<file path="config.mk">
export PLATFORM = ihp-sg13g2
export DESIGN_NAME = display_scan_sched
export DESIGN_NICKNAME = d
export VERILOG_FILES = /design/src/rtl/display_scan_sched.sv
export SDC_FILE = /design/constraint.sdc
export NUM_CORES = 1
export LEC_CHECK = 0
export ABC_AREA = 1
export BUFFER_PORTS_ARGS = -buffer_cell sg13g2_buf_2
export CAP_MARGIN = 30
export CORE_ASPECT_RATIO = 0.6
export CORE_UTILIZATION = 53
export CTS_BUF_LIST = sg13g2_buf_8
export DETAILED_ROUTE_END_ITERATION = 6
export MAX_ROUTING_LAYER = Metal4
export PLACE_DENSITY = 0.95
export SLEW_MARGIN = 25
export SYNTH_ARGS = -nofsm -noshare
export SYNTH_HDL_FRONTEND = slang
export SYNTH_SLANG_ARGS = --single-unit
</file>
<file path="constraint.sdc">
create_clock -name clk -period 2.6 [get_ports clk]
set_input_delay 0.26 -clock clk [delete_from_list [all_inputs] [get_ports clk]]
set_output_delay 0.26 -clock clk [all_outputs]
set_load 0.01 [all_outputs]
</file>
<file path="src/rtl/display_scan_sched.sv">
// Time-multiplexed 7-segment scan scheduler with blanking on mode change.
// Optional SCAN_BRIGHT_EN adds a 3-bit per-slot brightness duty control.
module display_scan_sched #(
  parameter int DIGITS      = 8,
  parameter int SCAN_DIV    = 50000,
  parameter int BLANK_SCANS = 2
) (
  input  logic                  clk,
  input  logic                  rst_n,
  input  logic [1:0]            mode,
  input  logic [4*DIGITS-1:0]   id_digits,
  input  logic [4*DIGITS-1:0]   clk_digits,
  input  logic [4*DIGITS-1:0]   mul_digits,
`ifdef SCAN_BRIGHT_EN
  input  logic [2:0]            bright,
`endif
  output logic [DIGITS-1:0]     dig_n,
  output logic [7:0]            seg_n,
  output logic                  frame_start
);

  localparam int CW = $clog2(SCAN_DIV);
  localparam int IW = (DIGITS > 1) ? $clog2(DIGITS) : 1;
  localparam int FW = $clog2(BLANK_SCANS + 1);

  typedef enum logic [1:0] {
    S_OFF,
    S_BLANK,
    S_SHOW
  } state_t;

  state_t            state, state_d;
  logic [CW-1:0]     cnt, cnt_d;
  logic [IW-1:0]     idx, idx_d;
  logic [FW-1:0]     frames, frames_d;
  logic [1:0]        mode_q;
  logic [DIGITS-1:0] dig_q, onehot_n;
  logic [7:0]        seg_q, seg_dec;
  logic              fs_q;
  logic              tick, wrap, change, load;
  logic [4*DIGITS-1:0] bus;
  logic [3:0]        nib;

  always_comb begin
    tick     = (cnt == CW'(SCAN_DIV - 1));
    wrap     = tick && (idx == IW'(DIGITS - 1));
    change   = (mode != mode_q);
    state_d  = state;
    cnt_d    = tick ? '0 : cnt + 1'b1;
    idx_d    = idx;
    frames_d = frames;
    load     = 1'b0;
    if (tick)
      idx_d = wrap ? '0 : idx + 1'b1;
    unique case (state)
      S_OFF: begin
        cnt_d    = '0;
        idx_d    = '0;
        frames_d = '0;
      end
      S_BLANK: begin
        if (wrap) begin
          if (frames == FW'(BLANK_SCANS - 1)) begin
            frames_d = '0;
            state_d  = (mode_q != 2'b00) ? S_SHOW : S_OFF;
            load     = (mode_q != 2'b00);
          end else begin
            frames_d = frames + 1'b1;
          end
        end
      end
      S_SHOW: load = tick;
      default: state_d = S_OFF;
    endcase
    // A mode change overrides any advance landing in the same cycle
    if (change) begin
      cnt_d    = '0;
      idx_d    = '0;
      frames_d = '0;
      load     = 1'b0;
      state_d  = (mode == 2'b00) ? S_OFF : S_BLANK;
    end
  end

  always_comb begin
    unique case (mode_q)
      2'b01:   bus = id_digits;
      2'b10:   bus = clk_digits;
      2'b11:   bus = mul_digits;
      default: bus = '0;
    endcase
    nib      = bus[4*idx_d +: 4];
    onehot_n = ~(DIGITS'(1) << idx_d);
  end

  always_comb begin
    unique case (nib)
      4'd0:    seg_dec = 8'hC0;
      4'd1:    seg_dec = 8'hF9;
      4'd2:    seg_dec = 8'hA4;
      4'd3:    seg_dec = 8'hB0;
      4'd4:    seg_dec = 8'h99;
      4'd5:    seg_dec = 8'h92;
      4'd6:    seg_dec = 8'h82;
      4'd7:    seg_dec = 8'hF8;
      4'd8:    seg_dec = 8'h80;
      4'd9:    seg_dec = 8'h90;
      4'd11:   seg_dec = 8'hBF;
      default: seg_dec = 8'hFF;
    endcase
  end

`ifdef SCAN_BRIGHT_EN
  logic [2:0]  bright_q;
  logic [31:0] thr;
  logic        lit;

  always_comb begin
    thr = ((32'(bright_q) + 32'd1) * 32'(SCAN_DIV)) >> 3;
    lit = (32'(cnt) < thr);
  end

  always_ff @(posedge clk or negedge rst_n) begin
    if (!rst_n)
      bright_q <= '0;
    else if (load)
      bright_q <= bright;
  end

  assign dig_n = dig_q | {DIGITS{~lit}};
`else
  assign dig_n = dig_q;
`endif

  assign seg_n       = seg_q;
  assign frame_start = fs_q;

  always_ff @(posedge clk or negedge rst_n) begin
    if (!rst_n) begin
      state  <= S_OFF;
      cnt    <= '0;
      idx    <= '0;
      frames <= '0;
      mode_q <= 2'b00;
      dig_q  <= '1;
      seg_q  <= 8'hFF;
      fs_q   <= 1'b0;
    end else begin
      state  <= state_d;
      cnt    <= cnt_d;
      idx    <= idx_d;
      frames <= frames_d;
      mode_q <= mode;
      fs_q   <= 1'b0;
      if (state_d != S_SHOW) begin
        dig_q <= '1;
        seg_q <= 8'hFF;
      end else if (load) begin
        dig_q <= onehot_n;
        seg_q <= seg_dec;
        fs_q  <= (idx_d == '0);
      end
    end
  end

endmodule

</file>
<file path="ihp-sg13g2_excerpts/config.mk">
# Some lines of ihp-sg13g2/config.mk
# The design's config.mk overrides what is set with ?=.
export DONT_USE_CELLS += \
sg13g2_lgcp_1 \
sg13g2_sighold \
sg13g2_slgcp_1 \
sg13g2_dfrbp_2
export MIN_ROUTING_LAYER    ?= Metal2
export MAX_ROUTING_LAYER    ?= Metal5
</file>
<file path="ihp-sg13g2_excerpts/tech.lef">
# Some lines of ihp-sg13g2/lef/sg13g2_tech.lef
LAYER Metal2
  TYPE ROUTING ;
  DIRECTION VERTICAL ;
  PITCH 0.48 ;
  WIDTH 0.20 ;
END Metal2
LAYER Metal3
  TYPE ROUTING ;
  DIRECTION HORIZONTAL ;
  PITCH 0.42 ;
  WIDTH 0.20 ;
END Metal3
LAYER Metal4
  TYPE ROUTING ;
  DIRECTION VERTICAL ;
  PITCH 0.48 ;
  WIDTH 0.20 ;
END Metal4
LAYER Metal5
  TYPE ROUTING ;
  DIRECTION HORIZONTAL ;
  PITCH 0.42 ;
  WIDTH 0.20 ;
END Metal5
# Some lines of ihp-sg13g2/lef/sg13g2_stdcell.lef
SITE CoreSite
  CLASS CORE ;
  SIZE 0.48 BY 3.78 ;
END CoreSite
</file>
<file path="ihp-sg13g2_excerpts/setRC.tcl">
# Some lines of ihp-sg13g2/setRC.tcl
# Resistance in kohm and capacitance in pF, per um of wire. Final timing uses extracted values instead.
set_layer_rc -layer Metal2 -resistance 2.53519E-03 -capacitance 1.69121E-04
set_layer_rc -layer Metal3 -resistance 1.54329E-03 -capacitance 1.82832E-04
set_layer_rc -layer Metal4 -resistance 6.31424E-04 -capacitance 1.66454E-04
set_layer_rc -layer Metal5 -resistance 6.84051E-04 -capacitance 8.57431E-05
set_wire_rc -signal -resistance 2.07259E-03 -capacitance 1.73072E-04
set_wire_rc -clock -resistance 2.48603E-03 -capacitance 1.44812E-04
</file>
<file path="ihp-sg13g2_excerpts/cells.lib">
/* An excerpt, not the whole library; the values are those that the flow read. It holds, for a
   selection of cell families, the type with the most instances after synthesis (run 1). Some cells
   of the worst setup path after layout (run 1) are included. Some of that path's arcs have their
   delay table, with only the index points near the path's slews and loads. Everything else is left
   out. */
/* ihp-sg13g2/lib/sg13g2_stdcell_typ_1p20V_25C.lib */
library (sg13g2_stdcell_typ_1p20V_25C) {
  delay_model : table_lookup;
  capacitive_load_unit (1,pf);
  leakage_power_unit : "1pW";
  time_unit : "1ns";
  voltage_unit : "1V";
  input_threshold_pct_fall : 50;
  input_threshold_pct_rise : 50;
  nom_temperature : 25;
  nom_voltage : 1.2;
  output_threshold_pct_fall : 50;
  output_threshold_pct_rise : 50;
  slew_lower_threshold_pct_fall : 20;
  slew_lower_threshold_pct_rise : 20;
  slew_upper_threshold_pct_fall : 80;
  slew_upper_threshold_pct_rise : 80;
  operating_conditions (sg13g2_stdcell_typ_1p20V_25C) {
    process : 1;
    temperature : 25;
    voltage : 1.2;
  }
  lu_table_template (TIMING_DELAY_7x7ds1) {
    variable_1 : input_net_transition;
    variable_2 : total_output_net_capacitance;
  }
  cell (sg13g2_dfrbpq_1) {
    area : 48.9888;
    cell_leakage_power : 510.516;
    pin (Q) {
      direction : "output";
      function : "IQ";
      timing () {
        related_pin : "CLK";
        timing_sense : non_unate;
        timing_type : rising_edge;
        cell_rise (TIMING_DELAY_7x7ds1) {
          index_1 ("0.0186, 0.0966");
          index_2 ("0.001, 0.0234");
          values ( \
            "0.156312, 0.221556", \
            "0.193883, 0.259702" \
          );
        }
      }
    }
    pin (CLK) {
      direction : "input";
      capacitance : 0.00276968;
    }
    pin (D) {
      direction : "input";
      capacitance : 0.00141962;
    }
    pin (RESET_B) {
      direction : "input";
      capacitance : 0.00508666;
    }
    ff (IQ,IQN) {
      clear : "RESET_B'";
      clocked_on : "CLK";
      next_state : "D";
    }
  }
  cell (sg13g2_inv_1) {
    area : 5.4432;
    cell_leakage_power : 63.0032;
    pin (Y) {
      direction : "output";
      function : "!(A)";
      timing () {
        related_pin : "A";
        timing_sense : negative_unate;
        timing_type : combinational;
        cell_fall (TIMING_DELAY_7x7ds1) {
          index_1 ("0.0966, 0.174, 0.3294");
          index_2 ("0.001, 0.0234");
          values ( \
            "0.0396842, 0.11785", \
            "0.0504068, 0.151895", \
            "0.0639681, 0.20284" \
          );
        }
      }
    }
    pin (A) {
      direction : "input";
      capacitance : 0.00286745;
    }
  }
  cell (sg13g2_nand2_1) {
    area : 7.2576;
    cell_leakage_power : 81.2456;
    pin (Y) {
      direction : "output";
      function : "!(A*B)";
      timing () {
        related_pin : "A";
        timing_sense : negative_unate;
        timing_type : combinational;
        cell_rise (TIMING_DELAY_7x7ds1) {
          index_1 ("0.0186, 0.0966");
          index_2 ("0.001, 0.0234, 0.039");
          values ( \
            "0.022718, 0.0868603, 0.130096", \
            "0.0437056, 0.129513, 0.174291" \
          );
        }
      }
      timing () {
        related_pin : "B";
        timing_sense : negative_unate;
        timing_type : combinational;
        cell_rise (TIMING_DELAY_7x7ds1) {
          index_1 ("0.0186, 0.0966");
          index_2 ("0.001, 0.0234, 0.039");
          values ( \
            "0.0264791, 0.090237, 0.133536", \
            "0.0522366, 0.133473, 0.178013" \
          );
        }
      }
    }
    pin (A) {
      direction : "input";
      capacitance : 0.00288593;
    }
    pin (B) {
      direction : "input";
      capacitance : 0.00297812;
    }
  }
  cell (sg13g2_nand2_2) {
    area : 10.8864;
    pin (Y) {
      direction : "output";
      function : "!(A*B)";
      timing () {
        related_pin : "A";
        timing_sense : negative_unate;
        timing_type : combinational;
        cell_fall (TIMING_DELAY_7x7ds1) {
          index_1 ("0.0186, 0.0966");
          index_2 ("0.001, 0.0468");
          values ( \
            "0.027759, 0.128487", \
            "0.0486642, 0.169885" \
          );
        }
      }
    }
    pin (A) {
      direction : "input";
      capacitance : 0.00559162;
    }
    pin (B) {
      direction : "input";
      capacitance : 0.00571313;
    }
  }
  cell (sg13g2_nor2_1) {
    area : 7.2576;
    cell_leakage_power : 82.9235;
    pin (Y) {
      direction : "output";
      function : "!(A+B)";
    }
    pin (A) {
      direction : "input";
      capacitance : 0.00304068;
    }
    pin (B) {
      direction : "input";
      capacitance : 0.00291906;
    }
  }
  cell (sg13g2_nor3_2) {
    area : 16.3296;
    pin (Y) {
      direction : "output";
      function : "!(A+B+C)";
      timing () {
        related_pin : "C";
        timing_sense : negative_unate;
        timing_type : combinational;
        cell_rise (TIMING_DELAY_7x7ds1) {
          index_1 ("0.0186, 0.0966, 0.174");
          index_2 ("0.001, 0.0468, 0.078");
          values ( \
            "0.0462979, 0.253526, 0.390759", \
            "0.0695274, 0.282839, 0.420789", \
            "0.0837911, 0.313448, 0.451341" \
          );
        }
      }
    }
    pin (A) {
      direction : "input";
      capacitance : 0.00575969;
    }
    pin (B) {
      direction : "input";
      capacitance : 0.0057518;
    }
    pin (C) {
      direction : "input";
      capacitance : 0.00557185;
    }
  }
}
</file>
After elaboration in Yosys (flattened, before gate mapping). Memory sizes are Yosys's and may differ from the RTL's. Index checks and enable logic that the tools add are counted.

Word-level logic and storage cells: 63. Memories: 1. Register bits after elaboration: 42. ROM bits: 112.

Eq/ne operators: 11. Shift-type cells: 2. Bitwise gates (word level): 1. Reduce and logical (&&, ||, !) cells: 9. $add $sub $neg: 3. Multiplexer cells: 28.

Memory list: (no name shown) (words 16, bits a word 7, read ports 1, clocked after Yosys merged registers in 0, wr ports 0, line 97) `unique case (nib)`.

Operators with widths (number): 32-bit one-hot mux with 3 select lines (1); 16-bit 2-to-1 mux (3); 8-bit 2-to-1 mux (4); 32-bit by 6-bit variable part select with 4-bit output (1); 16-bit by 1-bit adder with 16-bit output (second input constant) (1); 16-bit equality test (second input constant) (1); 2-bit 2-to-1 mux (7); 3-bit 2-to-1 mux (4); 8-bit inverter (1); 2-bit one-hot mux with 2 select lines (2); 1-bit by 3-bit left shift with 8-bit output (first input constant) (1); 2-bit by 1-bit equality test with 1-bit output (second input constant) (3); 2-bit equality test (second input constant) (3); 1-bit 2-to-1 mux (6); 2-bit logical NOT (2); 2-bit nonzero test (2); 3-bit by 1-bit adder with 3-bit output (second input constant) (1); 3-bit equality test (second input constant) (1); 3-bit logical NOT (1); 3-bit inequality test (second input constant) (1); 3-bit nonzero test (1); 2-bit by 1-bit adder with 2-bit output (second input constant) (1); 2-bit inequality test (1); 2-bit inequality test (second input constant) (1); 4 further kinds (4).

Longest topological paths before layout. Gate-level depths: netlist (run 1).

Depth after elaboration: 10. Mapped depth: 20. Depth with buffers taken out: 20.

Worst setup path after synthesis (run 1). No wires, ideal clock.

Path type: flip-flop to flip-flop. Start: register cnt[0]. End: register seg_q[6], in the netlist seg_n[6]. Path buffers: 0. Path slack: 997 ps. Cell stages (with the launch flop): 17. Library setup time: 118 ps. Data arrival time: 1485 ps. Cells stage by stage: dfrbpq_1 > nand2_2 > nor3_2 > nand3_1 > nand2_2 > nand3_1 > nor2_2 > nand2_1 > nor2b_1 > nand2_1 > nand2_1 > nor2_2 > nand2_2 > nand2_1 > nor2b_2 > nand2_2 > nand2_2.

Longest elaborated chain between the ends: 10. Elaborated cells on any way between the ends: 18. Those cells by class: 2 x eq/ne; 1 x shift; 12 x mux; 2 x reduce/logical; 1 x memory.

RTL lines: start: declaration (line 33) `logic [CW-1:0] cnt, cnt_d;`; start signal: assignment (line 150) `cnt <= cnt_d;`; 16-bit equality test (*) (line 45) `tick = (cnt == CW'(SCAN_DIV - 1));`; 1-bit logical AND (line 46) `wrap = tick && (idx == IW'(DIGITS - 1));`; 3-bit 2-to-1 mux (line 54) `idx_d = wrap ? '0 : idx + 1'b1;`; 3-bit 2-to-1 mux (line 53) `if (tick)`; 3-bit 2-to-1 mux (line 55) `unique case (state)`; 3-bit 2-to-1 mux (line 76) `if (change) begin`; 32-bit by 6-bit variable part select with 4-bit output (line 92) `nib = bus[4*idx_d +: 4];`; memory read 16 x 7 bit; 8-bit 2-to-1 mux (line 158) `end else if (load) begin`; 8-bit 2-to-1 mux (line 155) `if (state_d != S_SHOW) begin`; end signal: assignment (line 160) `seg_q <= seg_dec;`; end: declaration (line 38) `logic [7:0] seg_q, seg_dec;`.

Mark *: on every way between the ends. The rest lies on a longest branch, timed or not. The select of a mux whose other input is x is not followed. A chain may end at the register's enable or synchronous reset.

Worst setup path after layout (run 1). Ends and elaborated chain as after synthesis.

The excerpt's cells in the synthesized netlist (run 1).
Cells by type: nand2_1 (number 125, total area 907.2 um^2); nor2_1 (number 58, total area 420.9 um^2); inv_1 (number 51, total area 277.6 um^2); dfrbpq_1 (number 41, total area 2008.5 um^2); nand2_2 (number 12, total area 130.6 um^2); nor3_2 (number 1, total area 16.3 um^2); other types (19) (number 155, total area 1531.4 um^2); total (number 443, total area 5292.6 um^2).

Slew, load and delay along the final worst setup path (run 1). With extracted wires. A load is pins plus wire; the timer also models wire resistance, so a delay can differ from the table's value at that load.

Path type: flip-flop to flip-flop. Launch clock arrival: 0.1708 ns.

Arcs: dfrbpq_1 (arc CLK to Q, edge in and out rise to rise, input wire delay 0.0000 ns, input slew 0.0299 ns, load capacitance 0.0165 pF, cell delay 0.2069 ns); nand2_2 (arc B to Y, edge in and out rise to fall, input wire delay 0.0002 ns, input slew 0.0751 ns, load capacitance 0.0166 pF, cell delay 0.0880 ns); nor3_2 (arc C to Y, edge in and out fall to rise, input wire delay 0.0002 ns, input slew 0.0652 ns, load capacitance 0.0197 pF, cell delay 0.1462 ns); nand3_1 (arc B to Y, edge in and out rise to fall, input wire delay 0.0002 ns, input slew 0.1565 ns, load capacitance 0.0266 pF, cell delay 0.2666 ns); nor2_2 (arc B to Y, edge in and out fall to rise, input wire delay 0.0001 ns, input slew 0.2398 ns, load capacitance 0.0119 pF, cell delay 0.1224 ns); nand2_1 (arc A to Y, edge in and out rise to fall, input wire delay 0.0002 ns, input slew 0.0999 ns, load capacitance 0.0083 pF, cell delay 0.0905 ns); nand2b_1 (arc B to Y, edge in and out fall to rise, input wire delay 0.0001 ns, input slew 0.0694 ns, load capacitance 0.0085 pF, cell delay 0.0684 ns); nand3_1 (arc A to Y, edge in and out rise to fall, input wire delay 0.0001 ns, input slew 0.0556 ns, load capacitance 0.0371 pF, cell delay 0.2794 ns); nand3_1 (arc B to Y, edge in and out fall to rise, input wire delay 0.0001 ns, input slew 0.3212 ns, load capacitance 0.0203 pF, cell delay 0.2045 ns); inv_1 (arc A to Y, edge in and out rise to fall, input wire delay 0.0005 ns, input slew 0.1616 ns, load capacitance 0.0038 pF, cell delay 0.0608 ns); nand2_1 (arc B to Y, edge in and out fall to rise, input wire delay 0.0000 ns, input slew 0.0420 ns, load capacitance 0.0042 pF, cell delay 0.0441 ns); nand2_1 (arc A to Y, edge in and out rise to fall, input wire delay 0.0000 ns, input slew 0.0342 ns, load capacitance 0.0220 pF, cell delay 0.1260 ns); nor2_2 (arc B to Y, edge in and out fall to rise, input wire delay 0.0003 ns, input slew 0.1342 ns, load capacitance 0.0067 pF, cell delay 0.0797 ns); nand2_2 (arc A to Y, edge in and out rise to fall, input wire delay 0.0001 ns, input slew 0.0635 ns, load capacitance 0.0117 pF, cell delay 0.0661 ns); nand2_1 (arc A to Y, edge in and out fall to rise, input wire delay 0.0001 ns, input slew 0.0522 ns, load capacitance 0.0069 pF, cell delay 0.0511 ns); nor2b_2 (arc A to Y, edge in and out rise to fall, input wire delay 0.0000 ns, input slew 0.0486 ns, load capacitance 0.0076 pF, cell delay 0.0370 ns); nand2_2 (arc A to Y, edge in and out fall to rise, input wire delay 0.0001 ns, input slew 0.0298 ns, load capacitance 0.0084 pF, cell delay 0.0344 ns); nand2_2 (arc A to Y, edge in and out rise to fall, input wire delay 0.0001 ns, input slew 0.0366 ns, load capacitance 0.0021 pF, cell delay 0.0351 ns).

Data arrival time: 2.1804 ns. Data required time: 2.6599 ns. Path slack: 0.4795 ns.

==> flow_summary.json, run 1 <==
{
  "switching_share_pct": 17.7,
  "p_int_mw": 1.20,
  "ctsRootBufferMaster": "buf_8",
  "cts_num_sinks": 41,
  "use_metal2_pct": 23.4,
  "drive_gt1_share_pct": 27.3,
  "vias": 3286,
  "die-height_um": 112,
  "cts_tree": "built",
  "rsz0062_at_grt": "false",
  "grt_overflow": 0,
  "dieArea_sq_mm": 0.0184,
  "core_sq_mm": 0.00973,
  "rows": 20,
  "start_util_pct": 54.4,
  "tap_cells": 0,
  "cts-htree-levels": 3,
  "p_comb_share_pct": 11.2,
  "synthTopCellsByArea": "dfrbpq_1 38%, nand2_1 17%, nor2_1 8.0%, nand3_1 6.0%, inv_1 5.2%",
  "fmax_mhz": 472,
  "fillCellCount": 477,
  "drv_cap": 0,
  "power.share.sequential_pct": 59.3,
  "post-cts-setup-buffers": 0,
  "top_usage_layer": "Metal2",
  "die_w_um": 164,
  "clk_path_buf_depth": 2,
  "start_kind": "flip-flop",
  "grt_pass1_wl_mm": 20.7,
  "hp-class": "in -> reg",
  "synth_fp_nets": 543,
  "power.leakage_nw": 235,
  "dr_wl_metal4_um": 441,
  "multi_input_area_sq_mm": 0.00287,
  "fin_nets": 677,
  "p_per_area_mw_per_mm2": 220,
  "synthesis.area_sq_mm": 0.00529,
  "worstSetupPathType": "reg -> reg",
  "synth-seq-cells": 41,
  "wire_per_inst_um": 22.7,
  "setup.worst_path.end_class": "flip-flop",
  "drc": 0,
  "setup_viol": 0,
  "gp_congestion": 0.776,
  "yosys_warnings": 1,
  "use_metal3_pct": 16.3,
  "grt_max_degree": 9,
  "drtIter0Drc": 217,
  "run_status": "finished clean",
  "place_hpwl_mm": 11.3,
  "vias_per_cell": 5.65,
  "postRouteAntennaNets": 0,
  "tns_ns": 0,
  "seqCellArea_sq_mm": 0.00201,
  "synth.avg_cell_area_sq_um": 11.9,
  "slew_headroom_pct": 87.2,
  "io_pins": 117,
  "worst_pin_slew_ns": 0.321,
  "metal3_length_mm": 5.96,
  "max-vdd-ir-drop_mv": 3.11,
  "finalCritPeriodShare_pct": 81.6,
  "period_needed_ns": 2.12,
  "cp_max_fo": 7,
  "antenna_cells": 0,
  "skew_ns": 0.00265,
  "netlist.area_leader.share_pct": 37.9,
  "synth_top_area_cell": "dfrbpq_1",
  "p_sw_uw": 258,
  "drv_fanout": 0,
  "grt_util_metal4_pct": 0.101,
  "clockPowerShare_pct": 29.5,
  "drt_first_pass_iters": 4,
  "metal2_length_mm": 6.82,
  "cts_hold_buf": 0,
  "grt_pass1_vias": 3345,
  "yosysUniqueCellTypes": 25,
  "path_clk_slew_ns": 0.03,
  "clkLatencyLatePin_ns": 0.17,
  "synthCells": 443,
  "antenna_found_initial": 0,
  "grt_usage_pct": 13.6,
  "cp_data_required_time_ns": 2.66,
  "worst-endpoint-arrival_ns": 2.18,
  "ys_seq_area_share_pct": 37.9,
  "slew_viol_final": 0,
  "cts_resized": 0,
  "routed_wl_mm": 13.2,
  "port_buffers": 115,
  "cts_made_buffers": 9,
  "synthToLayoutAreaGrowth_pct": 25.4,
  "synth_ff_type": "dfrbpq_1",
  "final_util_pct": 68.2,
  "hold_viol": 0
}
==> layer usage <==
metal   part of all wire [%]  vias up
Metal5                     0        -
Metal4                   3.3        0
Metal3                    45      111
Metal2                    52     1460
Metal1                     -     1715
==> critical path, cell delays in order (launching register included) <==
cell	delay [ns]
dfrbpq_1	0.21
nand2_2	0.09
nor3_2	0.15
nand3_1	0.27
nor2_2	0.12
nand2_1	0.09
nand2b_1	0.07
nand3_1	0.28
nand3_1	0.20
inv_1	0.06
nand2_1	0.04
nand2_1	0.13
nor2_2	0.08
nand2_2	0.07
nand2_1	0.05
nor2b_2	0.04
nand2_2	0.03
nand2_2	0.04
==> layout make-up <==
class,instances,area share [%]
clock buffers,9,3.20
clock inverters,7,0.574
inverters,56,4.73
multi-input cells,333,43.2
flip-flops and latches,41,30.3
tie cells,1,0.109
repair buffers,135,17.9
==> registers in the layout, summed over array words and instances, names as in the netlist <==
name	flops
frames	2
seg_n	7
mode_q	2
frame_start	1
idx	3
state	2
cnt	16
dig_n	8
==> stage by stage <==
stage               hold WS (ns)  power (mW)  area (sq um)  cells  setup slack, ns
floorplan                  0.255       0.954          5290    443            0.997
global placement           0.270        1.03          6380    566            0.667
detailed placement         0.280        1.03          6380    566            0.559
CTS                        0.182        1.47          6640    582            0.547
global route               0.177        1.51          6640    582            0.328
finish                     0.195        1.46          6640    582            0.480
==> synthesized netlist by cell type, types with 2 or more instances <==
cell type,n
nand2_1,125
nor2_1,58
inv_1,51
dfrbpq_1,41
nand3_1,35
nor2b_1,19
nor3_1,19
o21ai_1,17
a221oi_1,15
nor2_2,13
nand2_2,12
buf_1,10
nand2b_1,6
inv_2,5
nand4_1,4
a21oi_2,2
nor2b_2,2
xnor2_1,2
==> path summary, 6_finish.rpt <==
| check | from | endpoint | slack (ns) | cells past startpoint |
|---|---|---|---|---|
| min in group asynchronous | rst_n | mode_q[0] | 0.29 | 1 |
| min reg2reg | cnt[0] | cnt[0] | 0.29 | 1 |
| max in group asynchronous | rst_n | dig_n[5] | 1.59 | 4 |
| max | cnt[0] | seg_n[6] | 0.48 | 17 |
| min | mode[1] | mode_q[1] | 0.19 | 1 |
| max reg2reg | cnt[0] | seg_n[6] | 0.48 | 17 |
==> placed cells by master, fill, tap and decap left out <==
cell	netlist	layout
a21o_1	1	1
a21oi_1	1	1
a21oi_2	2	2
a221oi_1	15	15
buf_1	10	20
buf_2	1	115
buf_8	0	9
dfrbpq_1	41	41
inv_1	51	58
inv_2	5	5
nand2_1	125	125
nand2_2	12	12
nand2b_1	6	6
nand3_1	35	35
nand3b_1	1	1
nand4_1	4	4
nor2_1	58	58
nor2_2	13	13
nor2b_1	19	19
nor2b_2	2	2
nor3_1	19	19
nor3_2	1	1
o21ai_1	17	17
tiehi	1	1
xnor2_1	2	2
==> cell families after synthesis <==
| group | after synthesis | synth area share, % |
|---|---|---|
| AOI/OAI and AO/OA | 36 | 7.99 |
| xor gates and xnor gates | 2 | 0.549 |
| buffers and inverters | 68 | 7.75 |
| DFF | 41 | 37.9 |
| other | 1 | 0.137 |
| and+or+nand+nor | 295 | 45.6 |
==> power groups by stage <==
| stage | Combinational [mW] | Sequential (mW) | Clock, mW |
|---|---|---|---|
| 3_3_place_gp | 0.155 | 0.873 | 0 |
| 6_report | 0.163 | 0.866 | 0.431 |
| 5_1_grt | 0.179 | 0.866 | 0.462 |
| 3_5_place_dp | 0.160 | 0.874 | 0 |
| 2_1_floorplan | 0.0811 | 0.873 | 0 |
| 4_1_cts | 0.161 | 0.866 | 0.439 |
Power figures use the tool's default switching activity.
==> run 2, diff against run 1 <==
CORE_UTILIZATION = 48   (was 53)
PLACE_DENSITY = 0.91   (was 0.95)
clock period = 1.95 ns   (was 2.6 ns; I/O delays follow)
==> flow_summary.json, run 2 (synthesis gave the netlist of run 1 again) <==
{
  "grt_max_degree": 9,
  "drive_gt1_share_pct": 29.9,
  "post-place-ws_ns": -0.0543,
  "core_sq_mm": 0.0107,
  "switching_share_pct": 18.3,
  "gp_congestion": 0.733,
  "start_kind": "flip-flop",
  "clkLatencyLatePin_ns": 0.17,
  "hold_ws_ns": 0.130,
  "layout_commonest_cell": "buf_2",
  "drc": 0,
  "worst_slack_ns": -0.0637,
  "p_comb_share_pct": 12.1,
  "synthToLayoutAreaGrowth_pct": 32.9,
  "die-height_um": 116,
  "grt_pass1_vias": 3459,
  "grt_overflow": 0,
  "wire_per_inst_um": 24.1,
  "clockPowerShare_pct": 29.4,
  "setup.worst_path.end_class": "flip-flop",
  "drt_first_pass_iters": 4,
  "vias_per_cell": 5.73,
  "worstSetupPathType": "reg -> reg",
  "fin_nets": 717,
  "run_status": "finished, violations left",
  "slew_viol_final": 0,
  "fillCellCount": 576,
  "drv_cap": 0,
  "p_per_area_mw_per_mm2": 280,
  "vias": 3563,
  "final_cell_mix": "120 x buf_2, 119 x nand2_1, 56 x inv_1",
  "fmax_mhz": 497,
  "ctsRootBufferMaster": "buf_8",
  "tap_cells": 0,
  "worst_pin_slew_ns": 0.300,
  "setup_viol": 3,
  "place_hpwl_mm": 11.6,
  "clk_path_buf_depth": 2,
  "grt_pass1_wl_mm": 21.5,
  "drtIter0Drc": 212,
  "max-vdd-ir-drop_mv": 3.43,
  "rows": 21,
  "whs_path_depth": 1,
  "cts-htree-levels": 3,
  "antenna_found_initial": 0,
  "largest_register": "cnt",
  "cp_data_required_time_ns": 2.00,
  "rsz0062_at_grt": "true",
  "port_buffers": 115,
  "start_util_pct": 49.4,
  "path_clk_slew_ns": 0.03,
  "period_needed_ns": 2.01,
  "seqCellArea_sq_mm": 0.00201,
  "worst-endpoint-arrival_ns": 2.07,
  "p_int_mw": 1.61,
  "io_pins": 117,
  "cp_max_fo": 5,
  "finalCritPeriodShare_pct": 103,
  "power.share.sequential_pct": 58.5,
  "power.leakage_nw": 267,
  "hold_viol": 0,
  "cts_num_sinks": 41,
  "cts_made_buffers": 9,
  "reg2reg_depth": 19,
  "grt_usage_pct": 13.0,
  "postRouteAntennaNets": 0,
  "p_sw_uw": 361,
  "multi_input_area_sq_mm": 0.00291,
  "antenna_cells": 0,
  "largest_reg_flops": 16,
  "dieArea_sq_mm": 0.0198,
  "cts_tree": "built",
  "die_w_um": 171,
  "drv_fanout": 0,
  "slew_headroom_pct": 88.0,
  "hp-class": "in -> reg",
  "skew_ns": 0.00253,
  "failed_checks": "negative setup slack",
  "routed_wl_mm": 15.0
}
==> run 2: critical path: stages, from the launching register on <==
cell and delay, ns:
dfrbpq_2 0.20, nand2_2 0.07, inv_1 0.06, nand2_2 0.06
nor2_2 0.08, nand3_1 0.09, buf_4 0.11, nor2_2 0.07
nand2_1 0.11, nand2b_1 0.10, nand3_1 0.10, buf_4 0.12
nor2_1 0.09, nand2_1 0.09, nand2_2 0.08, inv_2 0.05
nor2_1 0.12, nand3_1 0.15, nand3_1 0.07, nand2_1 0.06
==> run 2: power by group through the flow <==
stage	logic, mW	clock network, mW	registers, mW
after CTS	0.222	0.586	1.15
after global placement	0.211	0	1.16
after detailed placement	0.220	0	1.16
final	0.239	0.579	1.16
after global routing	0.261	0.617	1.16
after floorplan	0.108	0	1.16
==> run 2: per-stage QoR <==
step           power, mW  util [%]  cell area (sq um)  TNS (ns)  instances
2_1_floorplan       1.27         -               5290         0        443
3_3_place_gp        1.38      60.3               6450         0        573
3_5_place_dp        1.38      60.3               6450    -0.102        573
4_1_cts             1.96      62.8               6730         0        591
5_1_grt             2.03      65.7               7040     -1.25        622
6_report            1.97      65.7               7040    -0.138        622
==> run 2: layout make-up <==
type,instances,share of cell area (%)
multi-input cells,333,41.4
flip-flops and latches,41,28.6
repair buffers,175,21.8
inverters,56,4.51
clock buffers,9,3.02
clock inverters,7,0.542
tie cells,1,0.103
==> run 2: repair_timing <==
| action | 4_1_cts | 5_1_grt |
|---|---|---|
| endpoints found under the setup margin | 5 | 11 |
| resized for setup | 1 | 18 |
| pin swaps | 1 | 18 |
| hold buffers | 0 | 0 |
| setup buffers | 2 | 31 |
==> run 2: final timing paths <==
kind,start,endpoint,slack [ns]
setup / recovery,cnt[8],seg_n[3],-0.06
hold / removal,mode[1],mode_q[1],0.13
setup reg to reg,cnt[8],seg_n[3],-0.06
hold reg to reg,frames[1],frames[1],0.29
max in group asynchronous,rst_n,frames[0],1.17
min in group asynchronous,rst_n,cnt[10],0.24
==> run 2: layer usage <==
layer | global-route usage, % | wire length, um | vias to the layer above
Metal1 | - | - | 1796
Metal2 | 23.1 | 7720 | 1605
Metal3 | 15.2 | 6350 | 162
Metal4 | 0.0453 | 897 | 0
Metal5 | - | 0 | -
==> run 3, diff against run 2 <==
CORE_UTILIZATION = 40   (was 48)
PLACE_DENSITY = 0.79   (was 0.91)
clock period = 1.8 ns   (was 1.95 ns; I/O delays follow)
==> flow_summary.json, run 3 (synthesis gave the netlist of run 1 again) <==
{
  "run_status": "finished, violations left",
  "failed_checks": "negative setup slack",
  "cp_data_required_time_ns": 1.85,
  "final_cell_mix": "121 x buf_2, 115 x nand2_1, 54 x inv_1",
  "synthToLayoutAreaGrowth_pct": 35.7,
  "cts_made_buffers": 9,
  "largest_reg_flops": 16,
  "hold_viol": 0,
  "port_buffers": 115,
  "final_util_pct": 55.9,
  "wire_per_inst_um": 22.9,
  "cts_num_sinks": 41,
  "max-vdd-ir-drop_mv": 2.81,
  "core_sq_mm": 0.0129,
  "grt_pass1_wl_mm": 21.7,
  "drv_cap": 0,
  "use_metal2_pct": 19.2,
  "cts_hold_buf": 0,
  "path_cells": "nor2_1 > nand2_1 > nor2_2 > nand3_1 > nand2_2 > nand3_1 > buf_1 > nand2_2 > nor2_2 > nor2_1 > nand2_2 > nand2_2 > inv_2 > nor2_2 > nand3_1 > nand3_1 > nand2_1",
  "vias": 3349,
  "clkLatencyLatePin_ns": 0.17,
  "rsz0062_at_grt": "true",
  "reg2reg_depth": 17,
  "setup.worst_path.end_class": "flip-flop",
  "start_util_pct": 41.2,
  "slew_headroom_pct": 87.7,
  "top_usage_layer": "Metal2",
  "postRouteAntennaNets": 0,
  "rows": 23,
  "vias_per_cell": 5.38,
  "use_metal3_pct": 13.5,
  "hold_ws_ns": 0.118,
  "skew_ns": 0.00242,
  "worst_pin_slew_ns": 0.308,
  "dr_wl_metal4_um": 471,
  "dieArea_sq_mm": 0.0228,
  "metal2_length_mm": 7.52,
  "grt_util_metal4_pct": 0.237,
  "ctsRootBufferMaster": "buf_8",
  "die_w_um": 184,
  "finalCritPeriodShare_pct": 106,
  "cts_tree": "built",
  "worstSetupPathType": "reg -> reg",
  "place_hpwl_mm": 11.8,
  "largest_register": "cnt",
  "timing.rr.end": "seg_n[3]",
  "grt_max_degree": 9,
  "period_needed_ns": 1.92,
  "drv_fanout": 0,
  "antenna_cells": 0,
  "slew_viol_final": 0,
  "whs_path_depth": 1,
  "fmax_mhz": 522,
  "min_from": "mode[1]",
  "setup_viol": 13,
  "gp_congestion": 0.744,
  "cp_slowest_cell": "dfrbpq_1",
  "p_per_area_mw_per_mm2": 296,
  "drtIter0Drc": 221,
  "metal3_length_mm": 6.30,
  "tap_cells": 0,
  "fillCellCount": 756,
  "fin_nets": 718,
  "power.leakage_nw": 393,
  "antenna_found_initial": 0,
  "cts-htree-levels": 3,
  "drt_first_pass_iters": 4,
  "cp_slowest_stage_delay_ns": 0.20,
  "worst-endpoint-arrival_ns": 1.97,
  "layout_commonest_cell": "buf_2",
  "timing.rr.start": "cnt[10]",
  "worst_slack_ns": -0.117,
  "grt_pass1_vias": 3547,
  "drive_gt1_share_pct": 33.1,
  "grt_overflow": 0,
  "hp-class": "in -> reg",
  "clk_path_buf_depth": 2,
  "die-height_um": 124,
  "path_clk_slew_ns": 0.03,
  "io_pins": 117,
  "drc": 0,
  "grt_usage_pct": 11.2,
  "hold-path-endpoint": "mode_q[1]",
  "cp_max_fo": 7,
  "routed_wl_mm": 14.3,
  "start_kind": "flip-flop",
  "rrSetupSlack_ns": -0.12
}
==> run 3: worst max-delay path by stage <==
stage / start / to / depth (start not counted)
after floorplan: cnt[0] / seg_n[6] / 16
after global placement: cnt[8] / seg_n[6] / 19
after detailed placement: cnt[0] / seg_n[3] / 14
after CTS: cnt[0] / seg_n[3] / 16
after global routing: cnt[8] / seg_n[3] / 18
final: cnt[10] / seg_n[3] / 17
==> run 3: area by class of cell <==
cell class	instances	area [sq um]	share of cell area (%)
Sequential cell	41	2010	28.1
Clock buffer	9	212	2.96
Multi-Input combinational cell	333	2960	41.2
Inverter	56	325	4.52
Timing Repair Buffer	176	1630	22.6
Clock inverter	7	38.1	0.531
Tie cell	1	7.26	0.101
==> run 3: what timing repair did <==
item / 4_1_cts / 5_1_grt
pin swaps: 5 / 23
setup buffers: 8 / 17
endpoints found under the setup margin: 7 / 19
resized for setup: 2 / 37
==> run 3: power by group <==
part | internal (mW) | total [mW] | switching [mW]
Combinational | 0.124 | 0.257 | 0.132
Clock | 0.379 | 0.620 | 0.241
Sequential | 1.25 | 1.25 | 0.00530
==> run 3: critical path, delay by kind of cell, from the launching register on <==
kind | cells | cell delay (ns)
buffers and inverters | 2 | 0.19
and+or+nand+nor | 15 | 1.41
DFF | 1 | 0.20
==> run 3: metal layers <==
metal   vias up  share of wire [%]
Metal2     1486                 53
Metal4        0                3.3
Metal5        -                  0
Metal3       73                 44
Metal1     1790                  -
==> run 3: through the flow <==
step           setup TNS, ns  area [sq um]  instances  total power [mW]  setup WS [ns]
3_3_place_gp               0          6580        582              1.50         0.0361
4_1_cts                    0          6890        606              2.13        0.00727
2_1_floorplan              0          5290        443              1.38          0.197
6_report              -0.797          7180        623              2.13         -0.117
3_5_place_dp          -0.114          6580        582              1.51        -0.0383
5_1_grt                -3.28          7180        623              2.21         -0.270
